`src/rtl/pipe_ctrl_pkg.sv`:
```
// rtl/pipe_ctrl_pkg.sv - shared types and constants for the pipeline sequencer
//
// Contents:
//   state_t      sequencer state encoding
//   REG_ZERO     architectural zero register index
//   DEF_TIMEOUT  default memory watchdog limit (cycles)
//   DEF_CNT_W    default stall counter width
package pipe_ctrl_pkg;

    typedef enum logic [1:0] {
        S_IDLE     = 2'd0,
        S_RUN      = 2'd1,
        S_MEM_WAIT = 2'd2,
        S_ERR      = 2'd3
    } state_t;

    localparam logic [4:0] REG_ZERO    = 5'd0;
    localparam int         DEF_TIMEOUT = 64;
    localparam int         DEF_CNT_W   = 16;

endpackage

```
`src/rtl/pipeline_ctrl_hazard_detect.sv`:
```
// rtl/pipeline_ctrl_hazard_detect.sv - load-use hazard comparator
//
// Ports:
//   idex_memrd_i  ID/EX holds a load
//   idex_rt_i     load destination register
//   ifid_rs_i     IF/ID first source register
//   ifid_rt_i     IF/ID second source register
//   load_use_o    instruction in ID needs the load result that is still in EX
module hazard_detect
    import pipe_ctrl_pkg::*;
(
    input  logic       idex_memrd_i,
    input  logic [4:0] idex_rt_i,
    input  logic [4:0] ifid_rs_i,
    input  logic [4:0] ifid_rt_i,
    output logic       load_use_o
);

    // A load into the zero register never produces a dependency.
    assign load_use_o = idex_memrd_i
                      && (idex_rt_i != REG_ZERO)
                      && ((idex_rt_i == ifid_rs_i) || (idex_rt_i == ifid_rt_i));

endmodule

```
`src/rtl/pipeline_ctrl.sv`:
```
// rtl/pipeline_ctrl.sv - pipeline register / PC sequencer with stall arbitration
//
// Ports:
//   clk_i, rst_i                 clock, synchronous active-low reset
//   start_i                      run enable
//   idex_memrd_i, idex_rt_i      load in EX and its destination
//   ifid_rs_i, ifid_rt_i         sources of the instruction in ID
//   branch_taken_i, jump_i       control transfer resolved in ID
//   exmem_memrd_i/_memwr_i       memory op in MEM stage
//   mem_ack_i                    data memory completion
//   mem_req_o                    data memory request
//   pc_we_o, ifid_we_o           PC / IF/ID write enables
//   ifid_flush_o                 IF/ID clear
//   idex_bubble_o                ID/EX NOP insert
//   exmem_we_o                   EX/MEM and ID/EX write enable
//   memwb_bubble_o               MEM/WB NOP insert
//   err_o                        memory timeout error (sticky until reset)
//   stall_cnt_o                  saturating stalled-cycle count
module pipeline_ctrl
    import pipe_ctrl_pkg::*;
#(
    parameter int TIMEOUT = DEF_TIMEOUT,
    parameter int CNT_W   = DEF_CNT_W
) (
    input  logic             clk_i,
    input  logic             rst_i,
    input  logic             start_i,
    input  logic             idex_memrd_i,
    input  logic [4:0]       idex_rt_i,
    input  logic [4:0]       ifid_rs_i,
    input  logic [4:0]       ifid_rt_i,
    input  logic             branch_taken_i,
    input  logic             jump_i,
    input  logic             exmem_memrd_i,
    input  logic             exmem_memwr_i,
    input  logic             mem_ack_i,
    output logic             mem_req_o,
    output logic             pc_we_o,
    output logic             ifid_we_o,
    output logic             ifid_flush_o,
    output logic             idex_bubble_o,
    output logic             exmem_we_o,
    output logic             memwb_bubble_o,
    output logic             err_o,
    output logic [CNT_W-1:0] stall_cnt_o
);

    // Wait counter only needs to reach TIMEOUT-1: the cycle at that value
    // is the last MEM_WAIT cycle before ERR.
    localparam int               WAIT_W    = (TIMEOUT > 1) ? $clog2(TIMEOUT) : 1;
    localparam logic [WAIT_W-1:0] WAIT_LAST = WAIT_W'(TIMEOUT - 1);

    state_t            state;
    state_t            state_next;
    logic [WAIT_W-1:0] wait_cnt;
    logic              load_use;
    logic              mem_op;
    logic              run_flow;

    assign mem_op = exmem_memrd_i | exmem_memwr_i;

    hazard_detect u_hazard_detect (
        .idex_memrd_i (idex_memrd_i),
        .idex_rt_i    (idex_rt_i),
        .ifid_rs_i    (ifid_rs_i),
        .ifid_rt_i    (ifid_rt_i),
        .load_use_o   (load_use)
    );

    always_ff @(posedge clk_i) begin
        if (!rst_i) begin
            state       <= S_IDLE;
            wait_cnt    <= '0;
            stall_cnt_o <= '0;
        end else begin
            state <= state_next;

            if (state == S_MEM_WAIT && state_next == S_MEM_WAIT) begin
                wait_cnt <= wait_cnt + WAIT_W'(1);
            end else begin
                wait_cnt <= '0;
            end

            if ((state == S_RUN || state == S_MEM_WAIT) && !pc_we_o
                && stall_cnt_o != {CNT_W{1'b1}}) begin
                stall_cnt_o <= stall_cnt_o + CNT_W'(1);
            end
        end
    end

    always_comb begin
        state_next     = state;
        run_flow       = 1'b0;
        mem_req_o      = 1'b0;
        pc_we_o        = 1'b0;
        ifid_we_o      = 1'b0;
        ifid_flush_o   = 1'b0;
        idex_bubble_o  = 1'b0;
        exmem_we_o     = 1'b0;
        memwb_bubble_o = 1'b0;
        err_o          = 1'b0;

        case (state)
            S_IDLE: begin
                idex_bubble_o  = 1'b1;
                memwb_bubble_o = 1'b1;
                if (start_i) begin
                    state_next = S_RUN;
                end
            end
            S_RUN: begin
                mem_req_o = mem_op;
                if (mem_op && !mem_ack_i) begin
                    // Freeze outranks load-use and flush; a pending branch
                    // stays in ID and is re-evaluated after the release.
                    memwb_bubble_o = 1'b1;
                    state_next     = S_MEM_WAIT;
                end else begin
                    run_flow = 1'b1;
                    if (!start_i) begin
                        state_next = S_IDLE;
                    end
                end
            end
            S_MEM_WAIT: begin
                mem_req_o = 1'b1;
                if (mem_ack_i) begin
                    // Release in the ack cycle itself: behaves as a RUN cycle.
                    run_flow   = 1'b1;
                    state_next = start_i ? S_RUN : S_IDLE;
                end else begin
                    memwb_bubble_o = 1'b1;
                    if (TIMEOUT != 0 && wait_cnt == WAIT_LAST) begin
                        state_next = S_ERR;
                    end
                end
            end
            S_ERR: begin
                idex_bubble_o  = 1'b1;
                memwb_bubble_o = 1'b1;
                err_o          = 1'b1;
            end
            default: begin
                state_next = S_IDLE;
            end
        endcase

        if (run_flow) begin
            exmem_we_o = 1'b1;
            if (load_use) begin
                idex_bubble_o = 1'b1;
            end else begin
                pc_we_o      = 1'b1;
                ifid_we_o    = 1'b1;
                ifid_flush_o = branch_taken_i | jump_i;
            end
        end
    end

endmodule

```
`config.mk`:
```
export PLATFORM = ihp-sg13g2
export DESIGN_NAME = pipeline_ctrl
export DESIGN_NICKNAME = d
export VERILOG_FILES = /design/src/rtl/pipe_ctrl_pkg.sv /design/src/rtl/pipeline_ctrl_hazard_detect.sv /design/src/rtl/pipeline_ctrl.sv
export SDC_FILE = /design/constraint.sdc
export NUM_CORES = 1
export LEC_CHECK = 0
export ABC_CLOCK_PERIOD_IN_PS = 3700
export BUFFER_PORTS_ARGS = -buffer_cell sg13g2_buf_2
export CAP_MARGIN = 0
export CORE_UTILIZATION = 50
export CTS_CLUSTER_SIZE = 4
export DETAILED_ROUTE_END_ITERATION = 10
export PLACE_DENSITY_LB_ADDON = 0.05
export RECOVER_POWER = 50
export SLEW_MARGIN = 20
export SYNTH_ARGS = -nofsm -noshare
export SYNTH_HDL_FRONTEND = slang
export SYNTH_SLANG_ARGS = --single-unit
```
`constraint.sdc`:
```
create_clock -name clk_i -period 3.7 [get_ports clk_i]
set_clock_uncertainty 0.2 [all_clocks]
set_input_delay 0.74 -clock clk_i [delete_from_list [all_inputs] [get_ports clk_i]]
set_output_delay 0.74 -clock clk_i [all_outputs]
set_load 0.01 [all_outputs]
```
Word-level counts from Yosys, hierarchy flattened

Index checks and enable logic that the tools add are counted.

Shifts and indexed selects: 0
Bitwise operators: 2
Divide/modulo/power cells: 0
Muxes and demuxes: 23
Order comparisons: 0
Equality and inequality tests: 8
$mul: 0
Reduce and logical (&&, ||, !) cells: 14
$add $sub $neg: 2

Operators with widths:

| kind                                                                  | number |
|---|---|
| 16-bit by 1-bit adder with 16-bit output, second input constant       | 1 |
| 16-bit != test, second input constant                                 | 1 |
| 1-bit 2-to-1 mux                                                      | 14 |
| 5-bit equality test                                                   | 2 |
| 2-bit 2-to-1 mux                                                      | 5 |
| 6-bit by 1-bit adder with 6-bit output, second input constant         | 1 |
| 2-bit equality test, second input constant                            | 3 |
| 6-bit equality test, second input constant                            | 1 |
| 1-bit logical AND                                                     | 6 |
| 2-bit one-hot mux with 3 select lines                                 | 1 |
| 5-bit nonzero test                                                    | 1 |
| 1-bit one-hot mux with 2 select lines                                 | 2 |
| 1-bit one-hot mux with 3 select lines                                 | 1 |
| 2-bit by 1-bit equality test with 1-bit output, second input constant | 1 |
| 1-bit zero test                                                       | 2 |
| 2-bit zero test                                                       | 1 |
| 1-bit logical OR                                                      | 2 |
| 1-bit OR                                                              | 2 |
| 2-bit AND reduction                                                   | 1 |
| 2-bit OR reduction                                                    | 1 |

Bits in latches: 0
RAM bits: 0
Memories: 0
Output and inout bits: 24
Word-level logic and storage cells: 52
Flip-flop bits (word level): 24
Input port bits: 24
ROM bits: 0

Depth between registers and ports, before layout

Gate-level depths: netlist (run 1).

Word-level depth: 8
Mapped depth: 8
Depth with buffers taken out: 6

By module

A second synthesis (run 1) with hierarchy kept.

Cell total of the unflattened synthesis: 171
Area total of the unflattened synthesis: 2649.0 sq um

Modules (own cells, without submodules):

| module        | instances | area each (sq um) | cells an instance | seq. area each (sq um) |
|---|---|---|---|---|
| pipeline_ctrl | 1         | 2420.4            | 154               | 1175.7 |
| hazard_detect | 1         | 228.6             | 17                | 0.0 |

Least setup slack after synthesis (run 1)

Ideal clock, no wire load.

Kind: input to output
Start: input port idex_rt_i[4]
End: output port pc_we_o
Path buffers: 3
Stages: 8
Path slack: 1.275 ns
Required time: 2.760 ns
Arrival: 1.485 ns
Cells stage by stage: xor2_1 -> nor3_2 -> a22oi_1 -> o21ai_1 -> buf_4 -> buf_8 -> inv_1 -> buf_1

Longest elaborated chain between the ends: 5
Elaborated cells on any way between the ends: 8
Classes of those cells: eq/ne: 2; mux: 2; reduce/logical: 4

RTL lines:

| what                                                      | line                                                                 | source |
|---|---|---|
| from (decl)                                               | pipeline_ctrl.sv:29                                                  | `input logic [4:0] idex_rt_i,` |
| 5-bit equality test or 5-bit nonzero test (tied branches) | pipeline_ctrl_hazard_detect.sv:22, pipeline_ctrl_hazard_detect.sv:21 |  |
| 1-bit logical OR or 1-bit logical AND (tied branches)     | pipeline_ctrl_hazard_detect.sv:22, pipeline_ctrl_hazard_detect.sv:21 |  |
| 1-bit logical AND *                                       | pipeline_ctrl_hazard_detect.sv:22                                    | `&& ((idex_rt_i == ifid_rs_i) \|\| (idex_rt_i == ifid_rt_i));` |
| 1-bit 2-to-1 mux * (2 in series)                          | -                                                                    |  |
| to (decl)                                                 | pipeline_ctrl.sv:38                                                  | `output logic pc_we_o,` |

Every way passes the cells marked *; elsewhere a longest branch is shown, timed or not.

Worst setup path in the final report (run 1)

Start: input port idex_rt_i[0]
End: output port ifid_we_o

Longest elaborated chain between the ends: 5
Elaborated cells on any way between the ends: 8
Classes of those cells: eq/ne: 2; mux: 2; reduce/logical: 4

RTL lines:

| what                                                      | line                                                                 | source |
|---|---|---|
| 5-bit equality test or 5-bit nonzero test (tied branches) | pipeline_ctrl_hazard_detect.sv:22, pipeline_ctrl_hazard_detect.sv:21 |  |
| 1-bit logical OR or 1-bit logical AND (tied branches)     | pipeline_ctrl_hazard_detect.sv:22, pipeline_ctrl_hazard_detect.sv:21 |  |
| 1-bit logical AND *                                       | pipeline_ctrl_hazard_detect.sv:22                                    |  |
| 1-bit 2-to-1 mux *                                        | pipeline_ctrl.sv:150                                                 | `if (load_use) begin` |
| 1-bit 2-to-1 mux *                                        | pipeline_ctrl.sv:148                                                 | `if (run_flow) begin` |
| to (decl)                                                 | pipeline_ctrl.sv:39                                                  | `output logic ifid_we_o,` |

Marked as above.

==> impl_metrics.ini, run 1 <==
[run_status]
outcome = completed

[routing]
first_pass_iters = 4
routed_wl_um = 5375
via_per_inst = 5.337
via_count = 1393
antenna_left = 0
drc = 0
drtIter0Drc = 58
wire_per_inst_um = 20.59

[worst_setup_path]
r2r-end = stall_cnt_o[11]$_SDFFE_PN0P_
cp_top_family = compound AO/OA/AOI/OAI gates
r2r_slack_ns = 2.02
critPathRequiredTime_ns = 2.76
critPathLaunch = idex_rt_i[0]
worst-setup-path-type = in -> out
arrival_ns = 1.54
crit_path_end_kind = output port
start_kind = primary input
crit_fanout = 4
slowest_delay_ns = 0.21
worst_r2r_startpoint = state[0]$_SDFF_PN0_
reg2reg_depth = 8
critPathMostFrequentCell = buf_2
worstPathCellList = buf_2 -> xor2_1 -> nor3_2 -> a22oi_1 -> o21ai_1 -> inv_1 -> buf_2
cp.buffers_inverters = 3
slowest_stage = o21ai_1

[logic_synthesis]
yosysSeqAreaShare_pct = 41.75
synth_simple_gate_area_share_pct = 30.09
synth_cell_types = 28
synth_comb_area_leader = simple AND/OR/NAND/NOR gates
ys_seq_elements = 24
yosys.area.top_type = dfrbpq_1
yosysTopAreaCellShare_pct = 41.75
avgSynthCellArea_um2 = 15.22
muxShareOfSynthArea_pct = 7.732
synth_compound_area_share_pct = 6.378
syn_inst = 185
synthesis.area_um2 = 2816
synth_warnings = 1
synth_xor_xnor_area_share_pct = 8.248
yosys-top-cells-area = dfrbpq_1, nor2_1, mux2_1, xor2_1, and2_1

[grt]
first_global_vias = 1437
grt_max_degree = 9
antenna_found_initial = 0
grt_first_pass_wirelength_um = 8755
gr-usage-all-layers_pct = 6.474
grt_overflow_total = 0

[clocking]
cts_buffers = 5
cts.path.max_buffers = 2
clkLatencyLatePin_ns = 0.19
htreeDepth = 2
cts_tree = done
post-cts-setup-buffers = 0
cts_hold_buffers = 0
cts.sinks = 24
cts-root-buf = buf_4
post_cts_resized = 0
clkTransAtPathRegs_ns = 0.04

[sta]
setup_slack_ns = 1.217
finalMaxSlewViolations = 0
fin_crit_ns = 2.483
slew_headroom_pct = 86.54
fin_crit_sh_pct = 67.10
finalHoldViolations = 0
max_freq_mhz = 402.8
max_slew.worst_pin.slew_ns = 0.3375
rsz0062_at_grt = no
setup_viol = 0
tns_ns = 0
fanout_violations = 0

[worst_hold_path]
hold_class = reg -> reg
holdPathStages = 1
holdPathEnd = wait_cnt[0]$_SDFF_PN0_
worstHoldStart = wait_cnt[0]$_SDFF_PN0_

[finish]
final_nets = 287
fin_util_pct = 64.11
nFillCells = 302
drive_above_1_share_pct = 14.56
seq_area_um2 = 1176
design_area_um2 = 3426
n_antenna_cell = 0
area_growth_pct = 21.65
multi_input_area_um2 = 1477

[power]
power.density_nw_per_um2 = 149.3
p_leak_nw = 129.0
irDropWorstVdd_v = 0.0007338

[die]
taps = 0
io_pins = 48
coreArea_um2 = 5343
row_count = 19
die_h_um = 110.0
dieArea_um2 = 12110
die_x_um = 110.0
start_util_pct = 52.70

[placed_design]
place_ws_ns = 1.212
placed_area_um2 = 3386
port_buffers = 47
gp_congestion = 0.5688
dp_hpwl_um = 4419

[flow_run]
maxCapViolCount = 0
## worst max path at each step
| stage | endpoint | cells past startpoint | slack [ns] |
|---|---|---|---|
| after floorplan | pc_we_o | 8 | 1.27 |
| after CTS | ifid_we_o | 7 | 1.21 |
| after global routing | ifid_flush_o | 6 | 1.08 |
| after detailed placement | ifid_we_o | 7 | 1.21 |
| final | ifid_we_o | 7 | 1.22 |
| after global placement | ifid_flush_o | 7 | 1.26 |
## sequential cells by signal, indices dropped and copies added (netlist names)
signal,flops
stall_cnt_o,16
state,2
wait_cnt,6
## worst register-to-register path: stages (launching register included)
cell	delay [ns]
dfrbpq_1	0.24
nand2b_1	0.11
nor2_1	0.04
a21o_1	0.13
o21ai_1	0.10
buf_1	0.21
buf_1	0.20
nand4_1	0.17
mux2_1	0.16
## stage by stage
step / cells / hold WS (ns) / power (W)
after floorplan: 208 / 0.06959 / 0.0003937
after global placement: 256 / 0.09374 / 0.0004132
after detailed placement: 256 / 0.1123 / 0.0004144
after CTS: 261 / 0.1266 / 0.0005168
after global routing: 261 / 0.1538 / 0.0005314
final: 261 / 0.1285 / 0.0005116
## cells by family (layout without fill, tap and decap cells)
family | count (synthesis) | after routing
buf+inv | 21 | 74
flops | 24 | 24
mux | 12 | 12
other cells | 1 | 24
simple gates | 94 | 94
xor+xnor | 16 | 16
compound gates | 17 | 17
## cells in the final DEF (no fill, tap or decap)
master     n
a21o_1     2
a21oi_1    4
a221oi_1   3
a22oi_1    1
and2_1    17
and3_1     2
buf_1     25
buf_2     29
buf_4      5
dfrbpq_1  24
inv_1     15
mux2_1    12
nand2_1    6
nand2b_1   1
nand3_1   11
nand4_1   12
nor2_1    33
nor2b_1    2
nor3_1     1
nor3_2     3
nor4_1     1
o21ai_1    7
or2_1      3
or4_1      1
or4_2      1
tiehi     24
xnor2_1    3
xor2_1    13
## final cells by class
| class | instances | share of cell area, % |
|---|---|---|
| flip-flops and latches | 24 | 34.32 |
| inverters | 15 | 2.383 |
| tie cells | 24 | 5.085 |
| repair buffers | 54 | 12.98 |
| multi-input cells | 139 | 43.11 |
| clock buffers | 5 | 2.119 |
## cells in the mapped netlist
master	n
tiehi	1
or2_1	3
a21oi_1	4
and3_1	2
buf_1	3
a22oi_1	1
inv_1	15
nor3_1	1
dfrbpq_1	24
mux2_1	12
nor3_2	3
buf_8	1
nor2b_1	2
o21ai_1	7
nand2_1	6
a221oi_1	3
buf_4	2
nand3_1	11
or4_2	1
or4_1	1
nand2b_1	1
nor2_1	33
nand4_1	12
nor4_1	1
xnor2_1	3
a21o_1	2
xor2_1	13
and2_1	17
## layer usage
layer | share of wire (%) | vias to the layer above | GRT usage [%] | wire length (µm)
Metal1 | - | 775 | - | -
Metal2 | 54 | 606 | 16.34 | 2918
Metal3 | 44 | 12 | 10.33 | 2391
Metal4 | 1.2 | 0 | 0 | 64
Metal5 | 0 | - | 0 | 0
## where the power goes
part / switching (W) / internal, W
logic: 0.0000301 / 0.0000226
registers: 0.00000271 / 0.000354
clock network: 0.0000522 / 0.0000498
total: 0.0000850 / 0.000426
Power figures use the tool's default switching activity.
==> run 2: changes to the inputs <==
--- a/config.mk
+++ b/config.mk
@@ -5,10 +5,10 @@
 export SDC_FILE = /design/constraint.sdc
 export NUM_CORES = 1
 export LEC_CHECK = 0
-export ABC_CLOCK_PERIOD_IN_PS = 3700
+export ABC_CLOCK_PERIOD_IN_PS = 2050
 export BUFFER_PORTS_ARGS = -buffer_cell sg13g2_buf_2
 export CAP_MARGIN = 0
-export CORE_UTILIZATION = 50
+export CORE_UTILIZATION = 48
 export CTS_CLUSTER_SIZE = 4
 export DETAILED_ROUTE_END_ITERATION = 10
 export PLACE_DENSITY_LB_ADDON = 0.05
==> constraint.sdc (replaced) <==
create_clock -name clk_i -period 2.05 [get_ports clk_i]
set_clock_uncertainty 0.2 [all_clocks]
set_input_delay 0.41 -clock clk_i [delete_from_list [all_inputs] [get_ports clk_i]]
set_output_delay 0.41 -clock clk_i [all_outputs]
set_load 0.01 [all_outputs]
==> run 2 against run 1 <==
Against the previous run:
- flip-flop and latch count stayed put
- worst setup slack worse by 1.1 ns
- sequential share of layout area is 0.091 points lower
- cell count is 0.38% higher
- die area is 2.8% higher
- first-iteration DRC count is 26% lower
- routed wire length is 5.3% lower
- cell area is 0.26% higher
- register-to-register slack worse by 1.5 ns
- sequential power is 80% higher
- global-route usage is 0.61 points lower
- critical path type unchanged
- critical endpoint unchanged
- largest power group unchanged
- highest routed layer unchanged
==> impl_metrics.ini, run 2 (synthesis results as in run 1) <==
[clocking]
clkLatencyLatePin_ns = 0.19
cts_hold_buffers = 0
post-cts-setup-buffers = 0
post_cts_resized = 0
htreeDepth = 2
cts.sinks = 24
cts_buffers = 5
cts.path.max_buffers = 2
cts-root-buf = buf_4
cts_tree = done
clkTransAtPathRegs_ns = 0.04

[placed_design]
gp_congestion = 0.5651
dp_hpwl_um = 4160
port_buffers = 47

[sta]
tns_ns = 0
max_slew.worst_pin.slew_ns = 0.2964
whs_ns = 0.09834
fin_crit_sh_pct = 92.86
fin_crit_ns = 1.904
max_freq_mhz = 525.3
finalMaxSlewViolations = 0
finalHoldViolations = 0
fanout_violations = 0
setup_viol = 0
rsz0062_at_grt = no
slew_headroom_pct = 88.18

[power]
power.density_nw_per_um2 = 269.6
p_leak_nw = 137.8
irDropWorstVdd_v = 0.003171

[worst_hold_path]
hold_class = reg -> reg

[routing]
via_count = 1349
wire_per_inst_um = 19.42
routed_wl_um = 5089
wl_metal2_um = 2662
drtIter0Drc = 43
first_pass_iters = 4
metal3_wirelength_um = 2391
wl_metal4_um = 34
via_per_inst = 5.149
drc = 0
antenna_left = 0

[finish]
area_growth_pct = 21.97
final_nets = 288
fin_util_pct = 62.66
layout_common_cells = nor2_1, buf_2, buf_1, dfrbpq_1, tiehi
nFillCells = 317
final_common_cell = nor2_1
n_antenna_cell = 0
largest_reg_flops = 16
regMostFlops = stall_cnt_o
drive_above_1_share_pct = 14.89
top_regs = stall_cnt_o (16), wait_cnt (6), state (2)

[worst_setup_path]
critPathMostFrequentCell = buf_2
crit_fanout = 7
crit_path_end_kind = output port
slowest_stage = o21ai_1
arrival_ns = 1.29
r2r_slack_ns = 0.52
worst_r2r_startpoint = state[0]$_SDFF_PN0_
critPathRequiredTime_ns = 1.44
critPathLaunch = idex_rt_i[4]
worst-setup-path-type = in -> out
endpoint = ifid_we_o
reg2reg_depth = 7
r2r-end = stall_cnt_o[7]$_SDFFE_PN0P_
slowest_delay_ns = 0.28
start_kind = primary input
worstPathCellList = buf_2 -> xor2_1 -> nor3_2 -> a22oi_1 -> o21ai_1 -> inv_1 -> buf_2

[grt]
grt_first_pass_wirelength_um = 8280
gr-usage-all-layers_pct = 5.862
grt_max_degree = 9
grt_overflow_total = 0
first_global_vias = 1456
antenna_found_initial = 0

[die]
die_h_um = 111.6
start_util_pct = 51.37
row_count = 19
die_x_um = 111.6
io_pins = 48
dieArea_um2 = 12450
coreArea_um2 = 5481
taps = 0

[flow_run]
maxCapViolCount = 0

[run_status]
outcome = completed
run 2: cell count changes in the layout (fill, tap and decap cells not counted), sizes merged:
cell	change
buf	+1
run 2: layout make-up:
type	count	area (µm²)	share of cell area [%]
multi-input cells	139	1477	43.00
flip-flops and latches	24	1176	34.23
repair buffers	55	453.6	13.21
tie cells	24	174.2	5.071
inverters	15	81.65	2.377
clock buffers	5	72.58	2.113
run 2: worst min path at each step:
| stage | start | end | cells after the start |
|---|---|---|---|
| detailed placement | wait_cnt[0]$_SDFF_PN0_ | wait_cnt[0]$_SDFF_PN0_ | 1 |
| finish | wait_cnt[0]$_SDFF_PN0_ | wait_cnt[0]$_SDFF_PN0_ | 1 |
| global route | wait_cnt[0]$_SDFF_PN0_ | wait_cnt[0]$_SDFF_PN0_ | 1 |
| CTS | wait_cnt[0]$_SDFF_PN0_ | wait_cnt[0]$_SDFF_PN0_ | 1 |
| global placement | wait_cnt[0]$_SDFF_PN0_ | wait_cnt[0]$_SDFF_PN0_ | 1 |
| floorplan | wait_cnt[0]$_SDFF_PN0_ | wait_cnt[0]$_SDFF_PN0_ | 1 |
run 2: where the power goes:
group / total [W] / switching (W) / internal [W]
Clock: 0.000188 / 0.0000977 / 0.0000900
Combinational: 0.0000949 / 0.0000534 / 0.0000414
Sequential: 0.000644 / 0.00000481 / 0.000639
Total: 0.000926 / 0.000156 / 0.000770
run 2: through the flow:
stage / total power [W] / cells / setup WS, ns / instance area [µm²]
3_5_place_dp: 0.0007478 / 257 / 0.09687 / 3393
3_3_place_gp: 0.0007464 / 257 / 0.1208 / 3393
6_report: 0.0009261 / 262 / 0.1464 / 3435
5_1_grt: 0.0009605 / 262 / 0.02532 / 3435
4_1_cts: 0.0009323 / 262 / 0.1486 / 3466
2_1_floorplan: 0.0007106 / 208 / 0.2847 / 2983
run 2: layer usage:
| metal | share of wire (%) | global-route usage, % |
|---|---|---|
| Metal5 | 0 | 0 |
| Metal2 | 52 | 13.80 |
| Metal4 | 0.67 | 0 |
| Metal3 | 47 | 10.07 |
run 2: worst max-delay path: cells and delay by family:
family          cells  cell delay (ns)
xor+xnor            1             0.11
simple gates        1             0.10
buf+inv             3             0.27
compound gates      2             0.40
==> run 3: changes to the inputs <==
--- a/config.mk
+++ b/config.mk
@@ -12,7 +12,6 @@
 export CTS_CLUSTER_SIZE = 4
 export DETAILED_ROUTE_END_ITERATION = 10
 export PLACE_DENSITY_LB_ADDON = 0.05
-export RECOVER_POWER = 50
 export SLEW_MARGIN = 20
 export SYNTH_ARGS = -nofsm -noshare
 export SYNTH_HDL_FRONTEND = slang
==> run 3 against run 2 <==
Against the previous run:
- routed wire length down 0.37%
- hold slack better by 0.00083 ns
- worst setup slack improved by 0.0078 ns
- first-iteration DRC count is 14% higher
- clock power is essentially flat
- cell area is 0.90% higher
- cell count did not move
- sequential power barely moved
- flip-flop and latch count did not move
- critical endpoint unchanged
- largest cell class unchanged
==> impl_metrics.ini, run 3 (synthesis results as in run 1) <==
[run_status]
outcome = completed

[routing]
via_per_inst = 5.156
drc = 0
wl_metal4_um = 36
drtIter0Drc = 49
antenna_left = 0
top_layer = Metal4
wl_metal2_um = 2660
metal3_wirelength_um = 2374
first_pass_iters = 4
via_count = 1351
wire_per_inst_um = 19.35
routed_wl_um = 5070

[die]
die_h_um = 111.6
io_pins = 48
row_count = 19
die_x_um = 111.6
coreArea_um2 = 5481
dieArea_um2 = 12450
start_util_pct = 51.37
taps = 0

[clocking]
post-cts-setup-buffers = 0
htreeDepth = 2
post_cts_resized = 0
cts_tree = done
clkTransAtPathRegs_ns = 0.04
cts.sinks = 24
cts_buffers = 5
clkLatencyLatePin_ns = 0.19
cts-root-buf = buf_4
cts_hold_buffers = 0
cts.path.max_buffers = 2

[finish]
fin_util_pct = 63.22
area_growth_pct = 23.07
seq_area_um2 = 1176
final_nets = 288
top_regs = stall_cnt_o (16), wait_cnt (6), state (2)
fin_cells = 262
multi_input_area_um2 = 1477
regMostFlops = stall_cnt_o
layout_common_cells = buf_2, nor2_1, dfrbpq_1, tiehi, and2_1
largest_reg_flops = 16
drive_above_1_share_pct = 21.37
nFillCells = 310
final_common_cell = buf_2
n_antenna_cell = 0

[sta]
max_freq_mhz = 527.5
fin_crit_sh_pct = 92.48
fanout_violations = 0
finalMaxSlewViolations = 0
slew_headroom_pct = 88.31
tns_ns = 0
fin_crit_ns = 1.896
rsz0062_at_grt = no
max_slew.worst_pin.slew_ns = 0.2932
setup_viol = 0
finalHoldViolations = 0

[power]
clkPwrFrac_pct = 20.3
p_int_w = 0.0007709
irDropWorstVdd_v = 0.003163
power.density_nw_per_um2 = 267.7
power_w = 0.0009277
p_sw_w = 0.0001567
p_seq_share_pct = 69.4
p_leak_nw = 138.1
comb_power_share_pct = 10.3
p_sw_share_pct = 16.89

[placed_design]
dp_hpwl_um = 4160
gp_congestion = 0.5651
port_buffers = 47
placedCellCount = 257

[worst_setup_path]
crit_path_end_kind = output port
start_kind = primary input
critPathMostFrequentCell = buf_2
cp_top_family = compound AO/OA/AOI/OAI gates
critPathRequiredTime_ns = 1.44
arrival_ns = 1.29
worstPathCellList = buf_2 -> xor2_1 -> nor3_2 -> a22oi_1 -> o21ai_1 -> inv_1 -> buf_2
slowest_stage = o21ai_1
cp.buffers_inverters = 3
slowest_delay_ns = 0.28
critPathLaunch = idex_rt_i[4]
worst_r2r_startpoint = state[0]$_SDFF_PN0_
worst-setup-path-type = in -> out
crit_fanout = 7

[grt]
grt_max_degree = 9
grt_overflow_total = 0
first_global_vias = 1456
gr-usage-all-layers_pct = 5.862
antenna_found_initial = 0
grt_first_pass_wirelength_um = 8280

[worst_hold_path]
worstHoldStart = wait_cnt[0]$_SDFF_PN0_
hold_class = reg -> reg

[flow_run]
maxCapViolCount = 0
==> run 3: area by class of cell <==
type                            instances  area share (%)
Multi-Input combinational cell        139           42.62
Timing Repair Buffer                   55           13.98
Tie cell                               24           5.026
Clock buffer                            5           2.094
Sequential cell                        24           33.93
Inverter                               15           2.356
==> run 3: power by group through the flow <==
stage	Sequential, W	Clock, W	Combinational (W)
3_3_place_gp	0.000652	0	0.0000944
6_report	0.000644	0.000188	0.0000959
5_1_grt	0.000643	0.000210	0.000108
4_1_cts	0.000644	0.000193	0.0000959
3_5_place_dp	0.000652	0	0.0000956
2_1_floorplan	0.000652	0	0.0000591
==> run 3: worst paths after layout <==
kind                                       to  slack, ns  cells past startpoint
hold / removal         wait_cnt[0]$_SDFF_PN0_        0.1                      1
setup / recovery                    ifid_we_o       0.15                      7
setup reg to reg  stall_cnt_o[7]$_SDFFE_PN0P_       0.51                      7
hold reg to reg        wait_cnt[0]$_SDFF_PN0_        0.1                      1
==> run 3: metrics by stage <==
stage,hold slack [ns],instance area [µm²],worst slack [ns]
floorplan,0.06959,2983,0.2847
global placement,0.09150,3393,0.1208
detailed placement,0.09389,3393,0.09687
CTS,0.1060,3466,0.1486
global route,0.1294,3466,0.02532
finish,0.09917,3466,0.1542
==> run 3: layer usage <==
metal	global-route usage [%]	vias up
Metal1	-	776
Metal5	0	-
Metal4	0	0
Metal3	10.07	18
Metal2	13.80	557
